[src/rtl/reg_bank_pkg.sv]
// Shared types and defaults for the reg_bank register file.
//   clr_state_e : clear-engine states (idle, sweeping, one-cycle done).
//   DefaultN / DefaultDepth : default data width and entry count.
//   word_t      : one data word at the default width.
package reg_bank_pkg;

  localparam int unsigned DefaultN     = 24;
  localparam int unsigned DefaultDepth = 16;

  typedef enum logic [1:0] {
    StIdle  = 2'd0,
    StClear = 2'd1,
    StDone  = 2'd2
  } clr_state_e;

  typedef logic [DefaultN-1:0] word_t;

endpackage

[src/rtl/reg_bank_clr_fsm.sv]
// Clear engine for reg_bank: sweeps every entry to zero, one per cycle.
// Ports:
//   clk, rst   : clock, asynchronous active-low reset
//   clr_req    : one-cycle start request (ignored unless idle)
//   clr_busy   : high for exactly DEPTH cycles while sweeping
//   clr_done   : one-cycle pulse in the cycle after the last entry is cleared
//   clr_en     : write-zero strobe to the storage array
//   clr_addr   : entry being cleared this cycle
module reg_bank_clr_fsm
  import reg_bank_pkg::*;
#(
  parameter int unsigned DEPTH = DefaultDepth,
  localparam int unsigned AW   = $clog2(DEPTH)
) (
  input  logic          clk,
  input  logic          rst,
  input  logic          clr_req,
  output logic          clr_busy,
  output logic          clr_done,
  output logic          clr_en,
  output logic [AW-1:0] clr_addr
);

  clr_state_e    state_q, state_d;
  logic [AW-1:0] cnt_q, cnt_d;

  always_ff @(posedge clk or negedge rst) begin
    if (!rst) begin
      state_q <= StIdle;
      cnt_q   <= '0;
    end else begin
      state_q <= state_d;
      cnt_q   <= cnt_d;
    end
  end

  always_comb begin
    state_d = state_q;
    cnt_d   = cnt_q;
    unique case (state_q)
      StIdle: begin
        if (clr_req) begin
          state_d = StClear;
          cnt_d   = '0;
        end
      end
      StClear: begin
        // Counter wraps naturally at DEPTH-1; the terminal compare ends the sweep.
        cnt_d = cnt_q + AW'(1);
        if (cnt_q == AW'(DEPTH - 1)) begin
          state_d = StDone;
        end
      end
      StDone: begin
        state_d = StIdle;
      end
      default: begin
        state_d = StIdle;
      end
    endcase
  end

  // Pure decodes of the state register, so both outputs are glitch-free.
  assign clr_busy = (state_q == StClear);
  assign clr_done = (state_q == StDone);
  assign clr_en   = clr_busy;
  assign clr_addr = cnt_q;

endmodule

[src/rtl/reg_bank.sv]
// Register bank: DEPTH x N storage, two combinational read ports, one
// synchronous write port with same-cycle write-to-read bypass, and a
// sequential clear engine that zeroes the bank without a reset.
// Ports:
//   clk, rst          : clock, asynchronous active-low reset
//   we, waddr, wdata  : write port (dropped while clr_busy)
//   raddr_a, rdata_a  : read port A (combinational, bypassed)
//   raddr_b, rdata_b  : read port B (combinational, bypassed)
//   clr_req           : start a bank clear
//   clr_busy, clr_done: clear sweep status
// Build option: define REG_BANK_ZERO_REG_EN to hardwire entry 0 to zero.
module reg_bank
  import reg_bank_pkg::*;
#(
  parameter int unsigned N     = DefaultN,
  parameter int unsigned DEPTH = DefaultDepth,
  localparam int unsigned AW   = $clog2(DEPTH)
) (
  input  logic          clk,
  input  logic          rst,
  input  logic          we,
  input  logic [AW-1:0] waddr,
  input  logic [N-1:0]  wdata,
  input  logic [AW-1:0] raddr_a,
  output logic [N-1:0]  rdata_a,
  input  logic [AW-1:0] raddr_b,
  output logic [N-1:0]  rdata_b,
  input  logic          clr_req,
  output logic          clr_busy,
  output logic          clr_done
);

  logic [N-1:0]  mem_q [DEPTH];
  logic          clr_en;
  logic [AW-1:0] clr_addr;
  logic          wr_en;

  reg_bank_clr_fsm #(
    .DEPTH (DEPTH)
  ) u_clr_fsm (
    .clk      (clk),
    .rst      (rst),
    .clr_req  (clr_req),
    .clr_busy (clr_busy),
    .clr_done (clr_done),
    .clr_en   (clr_en),
    .clr_addr (clr_addr)
  );

  // Effective write: suppressed during the sweep, and for entry 0 when it is hardwired.
`ifdef REG_BANK_ZERO_REG_EN
  assign wr_en = we && !clr_busy && (waddr != '0);
`else
  assign wr_en = we && !clr_busy;
`endif

  always_ff @(posedge clk or negedge rst) begin
    if (!rst) begin
      for (int unsigned i = 0; i < DEPTH; i++) begin
        mem_q[i] <= '0;
      end
    end else begin
      for (int unsigned i = 0; i < DEPTH; i++) begin
        if (clr_en && (clr_addr == AW'(i))) begin
          mem_q[i] <= '0;
        end else if (wr_en && (waddr == AW'(i))) begin
          mem_q[i] <= wdata;
        end
      end
    end
  end

  always_comb begin
    rdata_a = mem_q[raddr_a];
    if (wr_en && (waddr == raddr_a)) begin
      rdata_a = wdata;
    end
`ifdef REG_BANK_ZERO_REG_EN
    if (raddr_a == '0) begin
      rdata_a = '0;
    end
`endif
  end

  always_comb begin
    rdata_b = mem_q[raddr_b];
    if (wr_en && (waddr == raddr_b)) begin
      rdata_b = wdata;
    end
`ifdef REG_BANK_ZERO_REG_EN
    if (raddr_b == '0) begin
      rdata_b = '0;
    end
`endif
  end

endmodule

[config.mk]
export PLATFORM = asap7
export DESIGN_NAME = reg_bank
export DESIGN_NICKNAME = d
export VERILOG_FILES = /design/src/rtl/reg_bank_pkg.sv /design/src/rtl/reg_bank_clr_fsm.sv /design/src/rtl/reg_bank.sv
export SDC_FILE = /design/constraint.sdc
export NUM_CORES = 1
export LEC_CHECK = 0
export BUFFER_PORTS_ARGS = -buffer_cell BUFx2_ASAP7_75t_R
export CAP_MARGIN = 20
export CORE_MARGIN = 1
export CORE_UTILIZATION = 59
export CORNER = TC
export CTS_CLUSTER_DIAMETER = 10
export DETAILED_ROUTE_END_ITERATION = 10
export GPL_ROUTABILITY_DRIVEN = 0
export PLACE_DENSITY_LB_ADDON = 0.2
export SYNTH_ARGS = -nofsm -noshare
export SYNTH_HDL_FRONTEND = slang
export SYNTH_SLANG_ARGS = --single-unit
[constraint.sdc]
# times in ps, capacitances in fF
create_clock -name clk -period 605 [get_ports clk]
set_input_delay 121 -clock clk [delete_from_list [all_inputs] [get_ports clk]]
set_output_delay 121 -clock clk [all_outputs]
set_load 0.5 [all_outputs]
[asap7_excerpts/config.mk]
# Excerpt of asap7/config.mk
# The design's config.mk overrides what is set with ?=.
export DONT_USE_CELLS          = *x1p*_ASAP7* *xp*_ASAP7*
export DONT_USE_CELLS          += SDF* ICG*
export MIN_ROUTING_LAYER       ?= M2
export MIN_CLK_ROUTING_LAYER   ?= M4
export MAX_ROUTING_LAYER       ?= M7
[asap7_excerpts/tech.lef]
# Excerpt of asap7/lef/asap7_tech_1x_201209.lef
LAYER M1
  TYPE ROUTING ;
  DIRECTION VERTICAL ;
  PITCH 0.036 ;
  WIDTH 0.018 ;
END M1
LAYER M2
  TYPE ROUTING ;
  DIRECTION HORIZONTAL ;
  WIDTH 0.018 ;
  PITCH 0.045 0.036 ;
END M2
LAYER M3
  TYPE ROUTING ;
  DIRECTION VERTICAL ;
  PITCH 0.036 ;
  WIDTH 0.018 ;
END M3
LAYER M4
  TYPE ROUTING ;
  DIRECTION HORIZONTAL ;
  PITCH 0.048 ;
  WIDTH 0.024 ;
END M4
LAYER M5
  TYPE ROUTING ;
  DIRECTION VERTICAL ;
  PITCH 0.048 ;
  WIDTH 0.024 ;
END M5
LAYER M6
  TYPE ROUTING ;
  DIRECTION HORIZONTAL ;
  PITCH 0.064 ;
  WIDTH 0.032 ;
END M6
LAYER M7
  TYPE ROUTING ;
  DIRECTION VERTICAL ;
  PITCH 0.064 ;
  WIDTH 0.032 ;
  TYPE ROUTING ;
  DIRECTION VERTICAL ;
END M7
# Excerpt of asap7/lef/asap7sc7p5t_28_R_1x_220121a.lef
SITE asap7sc7p5t
  CLASS CORE ;
  SIZE 0.054 BY 0.270 ;
END asap7sc7p5t
[asap7_excerpts/setRC.tcl]
# Excerpt of asap7/setRC.tcl
# Resistance in kohm and capacitance in fF, per um of wire. Final timing uses extracted values instead.
set_layer_rc -layer M2 -resistance 4.62311E-02 -capacitance 1.84542E-01
set_layer_rc -layer M3 -resistance 3.63251E-02 -capacitance 1.53955E-01
set_layer_rc -layer M4 -resistance 2.03083E-02 -capacitance 1.89434E-01
set_layer_rc -layer M5 -resistance 1.93005E-02 -capacitance 1.71593E-01
set_layer_rc -layer M6 -resistance 1.18619E-02 -capacitance 1.76146E-01
set_layer_rc -layer M7 -resistance 1.25311E-02 -capacitance 1.47030E-01
set_wire_rc -signal -resistance 3.23151E-02 -capacitance 1.73323E-01
set_wire_rc -clock -resistance 5.13971E-02 -capacitance 1.44549E-01
[asap7_excerpts/cells.lib]
/* Parts of the Liberty data used for synthesis and timing (excerpt, values as in the source). It
   holds, for a selection of cell families, the type with the most total area after synthesis of run
   1. It also covers part of the worst setup path after synthesis of run 1. Some of that path's arcs
   have their delay table, with only the index points near the path's slews and loads. Of an arc's
   conditions, only those that set its delay on the path are kept. Units and nominal conditions, the
   same in each file, are given once. Other cells, attributes and tables are omitted. */
/* asap7/lib/NLDM/asap7sc7p5t_AO_RVT_TT_nldm_211120.lib.gz */
library (asap7sc7p5t_AO_RVT_TT_nldm_211120) {
  delay_model : table_lookup;
  capacitive_load_unit (1,ff);
  leakage_power_unit : "1pW";
  time_unit : "1ps";
  voltage_unit : "1V";
  nom_temperature : 25;
  nom_voltage : 0.7;
  operating_conditions (PVT_0P7V_25C) {
    process : 1;
    temperature : 25;
    voltage : 0.7;
  }
  cell (AO22x2_ASAP7_75t_R) {
    area : 0.1458;
    leakage_power () {
      value : 189.949;
    }
    pin (Y) {
      direction : output;
      function : "(A1 * A2) + (B1 * B2)";
      max_capacitance : 92.16;
    }
    pin (A1) {
      direction : input;
      capacitance : 0.510194;
    }
    pin (A2) {
      direction : input;
      capacitance : 0.558678;
    }
    pin (B1) {
      direction : input;
      capacitance : 0.546109;
    }
    pin (B2) {
      direction : input;
      capacitance : 0.584891;
    }
  }
}
/* asap7/lib/NLDM/asap7sc7p5t_INVBUF_RVT_TT_nldm_220122.lib.gz */
library (asap7sc7p5t_INVBUF_RVT_TT_nldm_211120) {
  lu_table_template (delay_template_7x7_x1) {
    variable_1 : input_net_transition;
    variable_2 : total_output_net_capacitance;
  }
  cell (BUFx3_ASAP7_75t_R) {
    area : 0.08748;
    pin (Y) {
      direction : output;
      function : "A";
      max_capacitance : 92.16;
      timing () {
        related_pin : "A";
        timing_sense : positive_unate;
        timing_type : combinational;
        cell_rise (delay_template_7x7_x1) {
          index_1 ("5, 10");
          index_2 ("1.44, 2.88, 5.76");
          values ( \
            "15.3359, 17.743, 21.9643", \
            "17.108, 19.5031, 23.7218" \
          );
        }
        cell_fall (delay_template_7x7_x1) {
          index_1 ("10, 20");
          index_2 ("1.44, 2.88, 5.76, 11.52, 23.04");
          values ( \
            "18.3329, 20.5664, 24.3236, 30.9962, 43.6936", \
            "22.0225, 24.2364, 27.9728, 34.4761, 47.1618" \
          );
        }
      }
    }
    pin (A) {
      direction : input;
      capacitance : 0.62959;
    }
  }
  cell (BUFx6f_ASAP7_75t_R) {
    area : 0.1458;
    pin (Y) {
      direction : output;
      function : "A";
      max_capacitance : 184.32;
      timing () {
        related_pin : "A";
        timing_sense : positive_unate;
        timing_type : combinational;
        cell_fall (delay_template_7x7_x1) {
          index_1 ("5, 10, 20, 40");
          index_2 ("2.88, 5.76, 11.52");
          values ( \
            "15.8558, 18.1043, 21.8641", \
            "17.6858, 19.9362, 23.7036", \
            "21.2604, 23.4789, 27.2467", \
            "27.2737, 29.6023, 33.501" \
          );
        }
      }
    }
    pin (A) {
      direction : input;
      capacitance : 1.20287;
    }
  }
  cell (INVx1_ASAP7_75t_R) {
    area : 0.04374;
    leakage_power () {
      value : 51.1588;
    }
    pin (Y) {
      direction : output;
      function : "!A";
      max_capacitance : 46.08;
    }
    pin (A) {
      direction : input;
      capacitance : 0.619928;
    }
  }
}
/* asap7/lib/NLDM/asap7sc7p5t_OA_RVT_TT_nldm_211120.lib.gz */
library (asap7sc7p5t_OA_RVT_TT_nldm_211120) {
  lu_table_template (delay_template_7x7_x1) {
    variable_1 : input_net_transition;
    variable_2 : total_output_net_capacitance;
  }
  cell (OA22x2_ASAP7_75t_R) {
    area : 0.1458;
    pin (Y) {
      direction : output;
      function : "(A1 * B1) + (A1 * B2) + (A2 * B1) + (A2 * B2)";
      max_capacitance : 92.16;
      timing () {
        related_pin : "A2";
        timing_sense : positive_unate;
        timing_type : combinational;
        when : "(!A1 * B1 * !B2)";
        cell_fall (delay_template_7x7_x1) {
          index_1 ("10, 20");
          index_2 ("1.44, 2.88, 5.76");
          values ( \
            "26.0305, 29.6791, 35.6188", \
            "29.2246, 32.8617, 38.8268" \
          );
        }
      }
    }
    pin (A1) {
      direction : input;
      capacitance : 0.547235;
    }
    pin (A2) {
      direction : input;
      capacitance : 0.585863;
    }
    pin (B1) {
      direction : input;
      capacitance : 0.500152;
    }
    pin (B2) {
      direction : input;
      capacitance : 0.554659;
    }
  }
}
/* asap7/lib/NLDM/asap7sc7p5t_SEQ_RVT_TT_nldm_220123.lib */
library (asap7sc7p5t_SEQ_RVT_TT_nldm_220123) {
  cell (DFFASRHQNx1_ASAP7_75t_R) {
    area : 0.37908;
    leakage_power () {
      value : 288.555;
    }
    pin (QN) {
      direction : output;
      function : "IQN";
      max_capacitance : 46.08;
    }
    pin (CLK) {
      direction : input;
      capacitance : 0.462899;
    }
    pin (D) {
      direction : input;
      capacitance : 0.561679;
    }
    pin (RESETN) {
      direction : input;
      capacitance : 0.73979;
    }
    pin (SETN) {
      direction : input;
      capacitance : 1.07945;
    }
    ff (IQN,IQNN) {
      clear : "!SETN";
      clocked_on : "CLK";
      next_state : "!D";
      preset : "!RESETN";
    }
  }
}
/* asap7/lib/NLDM/asap7sc7p5t_SIMPLE_RVT_TT_nldm_211120.lib.gz */
library (asap7sc7p5t_SIMPLE_RVT_TT_nldm_211120) {
  lu_table_template (delay_template_7x7_x1) {
    variable_1 : input_net_transition;
    variable_2 : total_output_net_capacitance;
  }
  cell (AND2x2_ASAP7_75t_R) {
    area : 0.08748;
    leakage_power () {
      value : 149.786;
    }
    pin (Y) {
      direction : output;
      function : "(A * B)";
      max_capacitance : 92.16;
    }
    pin (A) {
      direction : input;
      capacitance : 0.483326;
    }
    pin (B) {
      direction : input;
      capacitance : 0.526322;
    }
  }
  cell (OR5x1_ASAP7_75t_R) {
    area : 0.11664;
    pin (Y) {
      direction : output;
      function : "(A) + (B) + (C) + (D) + (E)";
      max_capacitance : 46.08;
      timing () {
        related_pin : "B";
        timing_sense : positive_unate;
        timing_type : combinational;
        cell_fall (delay_template_7x7_x1) {
          index_1 ("5, 10, 20");
          index_2 ("0.72, 1.44, 2.88");
          values ( \
            "40.2912, 44.8073, 52.0783", \
            "41.3453, 45.8883, 53.1285", \
            "43.4673, 48.015, 55.2629" \
          );
        }
      }
    }
    pin (A) {
      direction : input;
      capacitance : 0.516661;
    }
    pin (B) {
      direction : input;
      capacitance : 0.469667;
    }
    pin (C) {
      direction : input;
      capacitance : 0.468006;
    }
    pin (D) {
      direction : input;
      capacitance : 0.468636;
    }
    pin (E) {
      direction : input;
      capacitance : 0.505944;
    }
  }
  cell (XOR2x2_ASAP7_75t_R) {
    area : 0.16038;
    pin (Y) {
      direction : output;
      function : "(A * !B) + (!A * B)";
      max_capacitance : 92.16;
      timing () {
        related_pin : "B";
        timing_sense : negative_unate;
        timing_type : combinational;
        when : "A";
        cell_fall (delay_template_7x7_x1) {
          index_1 ("10, 20, 40");
          index_2 ("1.44, 2.88");
          values ( \
            "27.749, 30.7431", \
            "29.9044, 32.8951", \
            "33.2331, 36.2239" \
          );
        }
      }
    }
    pin (A) {
      direction : input;
      capacitance : 0.920837;
    }
    pin (B) {
      direction : input;
      capacitance : 0.972031;
    }
  }
}
**Cells and area after synthesis of run 1, for the excerpt's cell types**

Cells by type:

| cell | number | area of all instances (um2) |
|---|---|---|
| DFFASRHQNx1 | 390 | 147.841 |
| AO22x2 | 220 | 32.076 |
| AND2x2 | 214 | 18.721 |
| INVx1 | 400 | 17.496 |
| OA22x2 | 48 | 6.998 |
| BUFx3 | 40 | 3.499 |
| BUFx6f | 24 | 3.499 |
| XOR2x2 | 8 | 1.283 |
| OR5x1 | 2 | 0.233 |
| types not in the excerpt (25) | 1287 | 128.712 |
| total | 2633 | 360.359 |

**Slew, load and delay along the worst setup path after synthesis of run 1**

OpenSTA, ideal clock, no wires.

- Path kind: input to output
- Arrival at the input port: 121.0 ps

Arcs:

| cell | arc | edge in and out | input slew (ps) | load (fF) | arc delay (ps) | arrival at the output (ps) |
|---|---|---|---|---|---|---|
| BUFx3 | A to Y | rise to rise | 0.0 | 5.59 | 20.0 | 141.0 |
| XOR2x2 | B to Y | rise to fall | 20.5 | 0.47 | 28.0 | 168.9 |
| OR5x1 | B to Y | fall to fall | 8.7 | 0.63 | 40.5 | 209.4 |
| BUFx3 | A to Y | fall to fall | 15.5 | 2.37 | 21.8 | 231.2 |
| BUFx6f | A to Y | fall to fall | 10.2 | 11.26 | 23.6 | 254.8 |
| BUFx3 | A to Y | fall to fall | 17.4 | 5.85 | 27.1 | 282.0 |
| OA22x2 | A2 to Y | fall to fall | 17.7 | 0.50 | 26.1 | 308.1 |

- Arrival time: 308.1 ps
- Data required time: 484.0 ps
- Setup slack: 175.9 ps

==> impl_metrics.py, run 1 <==
metrics = {
    "run_status": {
        "status": "finished clean",
    },
    "floorplanning": {
        "die_y_um": 26.7,
        "start_util_pct": 59.4,
        "die-area_um2": 714,
        "core.rowCount": 91,
        "io_pins": 90,
        "chipWidth_um": 26.7,
        "coreArea_um2": 606,
    },
    "timing": {
        "slew_headroom_pct": 19.5,
        "timing.fmax_ghz": 1.73,
        "setup-tns-final_ps": 0,
        "min_period_ps": 578,
        "worst_pin_slew_ps": 258,
        "rsz0062_at_grt": "no",
        "hold_viol": 0,
        "drv_slew": 0,
        "setup_viol": 0,
        "fin_ws_ps": 27.2,
        "finClkSkew_ps": 10.4,
        "whs_ps": 33.4,
        "fin_crit_sh_pct": 95.5,
    },
    "global_routing": {
        "gr-usage-all-layers_pct": 17.2,
        "grt_max_degree": 108,
        "grt_pass1_wl_um": 15100,
        "grt_pass1_vias": 24600,
        "grt_overflow": 0,
    },
    "cells_and_area": {
        "fin_cells": 3158,
        "antennaDiodeCount": 0,
        "utilization_pct": 64.0,
        "layout_commonest_cell": "INVx1",
        "drive_above_1_share_pct": 32.2,
        "final_cell_mix": "INVx1 (399), DFFASRHQNx1 (390), TIEHIx1 (390), AO21x1 (292), AO22x2 (220)",
        "final_nets": 2996,
        "design_area_um2": 388,
        "area_delta_synth_final_pct": 7.61,
    },
    "yosys": {
        "seq_area_frac_synth_pct": 41.0,
        "ys_ff_latch": 390,
        "ys.warnings.count": 1,
        "synth_top_area_cell": "DFFASRHQNx1",
        "syn-instance-count": 2633,
        "synth_top_area_share_pct": 41.0,
        "syn-cell-area_um2": 360,
        "avgSynthCellArea_um2": 0.137,
        "yosys-top-cells-area": "DFFASRHQNx1 (41%), AO22x2 (8.9%), AO21x1 (7.1%)",
        "yosysUniqueCellTypes": 34,
    },
    "clock_tree": {
        "htreeDepth": 1,
        "clk_latency_ps": 100,
        "cts-buffers-inserted": 27,
        "cts_root_buffer": "BUFx8",
        "post_cts_resized": 0,
        "clk_path_buf_depth": 3,
        "path_clk_slew_ps": 18,
        "cts_setup_buffers": 0,
        "cts_hold_buf": 0,
        "cts_tree": "done",
        "clkSinkCount": 390,
    },
    "drt": {
        "final_antenna_net_count": 0,
        "dr_total_vias": 28500,
        "avgViaCountPerCell": 9.02,
        "wl_um": 10400,
        "drt_first_pass_iters": 4,
        "drcViolationCount": 0,
        "wire_per_inst_um": 3.29,
        "drtIter0Drc": 996,
    },
    "worst_setup_path": {
        "worst_path_max_delay_cell": "DFFASRHQNx1",
        "r2r_start": "u_clr_fsm.state_q[1]$_DFFE_PN0P_",
        "endpoint_kind": "output pin",
        "crit_type": "reg2out",
        "crit_chain": "INVx1, AO21x1, OR5x1, BUFx6f, OAI21x1, OA22x2, BUFx2",
        "cp.required_ps": 484,
        "crit_start": "u_clr_fsm.state_q[0]$_DFFE_PN0P_",
        "critPathArrivalTime_ps": 457,
        "crit_path_max_fanout": 48,
        "critPathMaxStageDelay_ps": 95,
        "cp-start-kind": "register",
    },
    "place": {
        "dp_cells": 3109,
        "hpwl_um": 6340,
        "placed_area_um2": 375,
        "dpl_worst_slack_ps": 36.7,
        "port_buffers": 89,
    },
    "power_and_ir_drop": {
        "peakVddDrop_mv": 2.65,
        "leakage_nw": 273,
        "powerDensity_nw_per_um2": 6570,
        "total_power_mw": 2.55,
    },
    "job": {
        "maxCapViolations": 0,
    },
    "hold_path": {
        "worstHoldPathType": "in2async",
    },
}
final timing paths:
path / endpoint / slack (ps) / depth (start not counted)
worst max-delay path: rdata_b[22] / 27 / 7
worst min-delay path: mem_q[346]$_DFFE_PN0P_ / 33 / 1
worst max register to register: mem_q[315]$_DFFE_PN0P_ / 171 / 6
worst min register to register: mem_q[374]$_DFFE_PN0P_ / 70 / 2
max in group asynchronous: mem_q[162]$_DFFE_PN0P_ / 351 / 2
min in group clk: u_clr_fsm.clr_addr[3]$_DFFE_PN0P_ / 60 / 3
final cells by class:
type | count | area, um^2
inverter | 402 | 17.7
tap | 182 | 5.31
tie | 390 | 17.1
clock buffer | 34 | 9.51
sequential | 390 | 148
multi-input combinational | 1600 | 175
clock inverter | 15 | 2.90
fill | 3082 | 219
timing repair buffer | 145 | 12.7
where the power goes:
group | internal (mW) | total (mW) | switching (mW) | leakage (nW)
Combinational | 0.450 | 0.909 | 0.459 | 201
Sequential | 0.807 | 0.971 | 0.164 | 55.8
Clock | 0.348 | 0.668 | 0.320 | 17.0
cells by family (layout without fill, tap and decap cells):
family,count (synthesis),in the layout,share of synthesized area [%]
other,1,390,0.0121
AO/OA/AOI/OAI,1121,1121,36.4
XOR/XNOR,8,8,0.356
buffers and inverters,642,596,10.5
AND/OR/NAND/NOR,471,471,11.7
flip-flops,390,390,41.0
critical path, delay by kind of cell (launching register included):
family	cells	cell delay, ps
AOI/OAI and AO/OA	3	102
buffers and inverters	3	107
DFF	1	95
and+or+nand+nor	1	25
Yosys cell counts:
cell type,n
OAI22x1,2
AO21x1,292
BUFx3,40
AO22x1,116
AO211x2,1
NAND2x1,194
BUFx4f,2
INVx3,1
AO32x1,96
INVx2,1
DFFASRHQNx1,390
OR4x1,7
AND4x1,1
NOR2x1,26
NOR2x2,11
BUFx2,173
OA21x2,151
OR5x1,2
AND4x2,11
INVx1,400
TIEHIx1,1
BUFx12f,1
XOR2x2,8
OR2x2,2
OA22x2,48
OAI21x1,49
OA211x2,96
OR3x1,2
AOI21x1,2
AND2x2,214
BUFx6f,24
AO221x1,48
AND3x1,1
AO22x2,220
routing by layer:
layer  routed length, um  GRT usage [%]  vias to the layer above  share of wire, %
M1                     -              -                     9469                 -
M2                  3020           40.9                    15500                29
M3                  4990           34.9                     3152                48
M4                  2100           6.27                      295                20
M5                   263           2.66                       14               2.5
M6                    15              0                        0              0.14
M7                     0              0                        -                 0
flip-flops by register name, indices dropped and copies added, names as in the netlist:
name	flops
mem_q	384
u_clr_fsm.clr_addr	4
u_clr_fsm.state_q	2
Note: power is estimated with default switching activity, not from simulation.
==> inputs of run 2 (changes only) <==
Settings changed: ABC_AREA from default to 1, CORE_UTILIZATION 59 to 25.
==> run 2 against run 1 <==
Effect of this change:
- design area increased by 19%
- first-iteration DRC count down 60%
- worst setup slack worse by 12 ps
- clock skew decreased by 1.6 ps
- wire length increased by 50%
- sequential cell count is the same
- sequential share of layout area fell by 6.2 points
- critical path type is now in2out
==> impl_metrics.py, run 2 <==
metrics = {
    "run_status": {
        "status": "finished clean",
    },
    "yosys": {
        "yosys-top-cells-area": "DFFASRHQNx1 (34%), AOI21x1 (17%), OAI21x1 (15%)",
        "ys.warnings.count": 1,
        "synth_top_area_cell": "DFFASRHQNx1",
        "synth_top_area_share_pct": 34.2,
        "ys_async_sr_fraction_pct": 100,
        "ys_ff_latch": 390,
        "synth_ff_type": "DFFASRHQNx1",
        "avgSynthCellArea_um2": 0.140,
        "yosys.cell_count.top_type": "AOI21x1",
        "syn-cell-area_um2": 432,
        "synth_common_cells": "AOI21x1 (616), OAI21x1 (540), DFFASRHQNx1 (390)",
        "seq_area_frac_synth_pct": 34.2,
        "syn-instance-count": 3081,
        "yosysUniqueCellTypes": 28,
    },
    "timing": {
        "min_period_ps": 590,
        "finClkSkew_ps": 8.84,
        "setup_viol": 0,
        "timing.fmax_ghz": 1.69,
        "setup-tns-final_ps": 0,
        "worst_pin_slew_ps": 285,
        "slew_headroom_pct": 11.1,
        "hold_viol": 0,
        "rsz0062_at_grt": "no",
        "drv_slew": 0,
        "whs_ps": 41.4,
        "fin_crit_sh_pct": 97.5,
    },
    "cells_and_area": {
        "largest_reg_flops": 384,
        "drive_above_1_share_pct": 13.9,
        "area_delta_synth_final_pct": 7.08,
        "final_nets": 3394,
        "final_cell_mix": "AOI21x1 (616), OAI21x1 (540), DFFASRHQNx1 (390), TIEHIx1 (390), NAND2x1 (313)",
        "regMostFlops": "mem_q",
        "layout_commonest_cell": "AOI21x1",
        "antennaDiodeCount": 0,
        "fin_cells": 3760,
        "utilization_pct": 27.0,
    },
    "drt": {
        "drt_first_pass_iters": 4,
        "drtIter0Drc": 398,
        "dr_total_vias": 33700,
        "drcViolationCount": 0,
        "avgViaCountPerCell": 8.97,
        "wire_per_inst_um": 4.16,
        "wl_um": 15600,
        "final_antenna_net_count": 0,
    },
    "global_routing": {
        "grt_overflow": 0,
        "grt_pass1_vias": 28200,
        "grt_max_degree": 97,
        "grt_pass1_wl_um": 21500,
        "gr-usage-all-layers_pct": 9.65,
    },
    "worst_setup_path": {
        "critPathArrivalTime_ps": 469,
        "crit_type": "in2out",
        "crit_path_max_fanout": 53,
        "endpoint_kind": "output pin",
        "cp-start-kind": "input pin",
        "cp.required_ps": 484,
    },
    "power_and_ir_drop": {
        "powerDensity_nw_per_um2": 6460,
        "leakage_nw": 313,
        "peakVddDrop_mv": 2.83,
    },
    "clock_tree": {
        "clk_path_buf_depth": 3,
        "cts_tree": "done",
        "cts_setup_buffers": 0,
        "htreeDepth": 2,
        "cts_root_buffer": "BUFx8",
        "clk_latency_ps": 95,
        "post_cts_resized": 0,
        "cts_hold_buf": 0,
        "clkSinkCount": 390,
        "cts-buffers-inserted": 35,
        "path_clk_slew_ps": 13,
    },
    "place": {
        "port_buffers": 89,
        "dp_cells": 3700,
        "hpwl_um": 8920,
    },
    "floorplanning": {
        "coreArea_um2": 1720,
        "chipWidth_um": 43.6,
        "die_y_um": 43.6,
        "core.rowCount": 153,
        "die-area_um2": 1900,
        "io_pins": 90,
        "start_util_pct": 25.2,
    },
    "hold_path": {
        "worstHoldPathType": "in2async",
    },
    "job": {
        "maxCapViolations": 0,
    },
}
run 2: cell types whose count changed in the layout (fill, tap and decap cells not counted), moves of 116 or more:
cell     change
OR4x1      +188
AO21x1     -183
INVx1      -294
AO22x2     -220
NAND2x1    +119
OAI21x1    +491
NAND3x1    +194
AO22x1     -116
AOI21x1    +614
run 2: per-layer routing:
metal	routed length (um)	global-route usage, %
M7	0	0
M5	220	0.985
M2	6930	25.7
M6	0	0
M3	7240	18.5
M4	1250	1.93
run 2: critical path, cell delays in order:
cell and delay, ps:
BUFx8 27, INVx8 64, AOI22x1 22, NAND2x1 17, NOR2x1 17, BUFx10 33, AND2x2 45, AOI21x1 22
BUFx2 25
run 2: layout make-up:
class                           count  area [um^2]
Fill cell                        7872         1250
Multi-Input combinational cell   2235          248
Sequential cell                   390          148
Timing Repair Buffer              182         18.4
Tie cell                          390         17.1
Clock buffer                       53         13.7
Tap cell                          383         11.2
Inverter                          120         5.85
Clock inverter                      7        0.598
run 2: metrics by stage:
step | setup WS [ps] | cell area, um^2 | total power [mW]
floorplan | 183 | 449 | 2.00
global placement | 48.7 | 448 | 2.19
detailed placement | 51.4 | 448 | 2.19
CTS | 40.3 | 463 | 3.00
global route | 18.1 | 463 | 3.09
finish | 15.0 | 463 | 2.99
run 2: power breakdown:
part | internal (mW) | switching (mW) | leakage, nW | total (mW)
Clock | 0.474 | 0.333 | 21.7 | 0.807
Sequential | 0.881 | 0.282 | 56.9 | 1.16
Combinational | 0.352 | 0.666 | 235 | 1.02
Total | 1.71 | 1.28 | 313 | 2.99
run 2: path summary, 6_finish.rpt:
check / startpoint / endpoint / slack, ps / cells past startpoint
max: raddr_a[0] / rdata_a[13] / 15 / 9
min: rst / mem_q[365]$_DFFE_PN0P_ / 41 / 1
max reg2reg: u_clr_fsm.state_q[1]$_DFFE_PN0P_ / mem_q[181]$_DFFE_PN0P_ / 185 / 6
min reg2reg: mem_q[173]$_DFFE_PN0P_ / mem_q[173]$_DFFE_PN0P_ / 56 / 1
max in group asynchronous: rst / mem_q[361]$_DFFE_PN0P_ / 408 / 2
min in group clk: mem_q[173]$_DFFE_PN0P_ / mem_q[173]$_DFFE_PN0P_ / 56 / 1
run 2: logic make-up (layout without fill, tap and decap cells):
kind of cell	count (synthesis)	in the layout	synth area share [%]
xor gates and xnor gates	6	6	0.223
other	1	390	0.0101
and+or+nand+nor	910	910	22.5
buffers and inverters	455	362	8.38
AOI/OAI and AO/OA	1319	1319	34.7
DFF	390	390	34.2
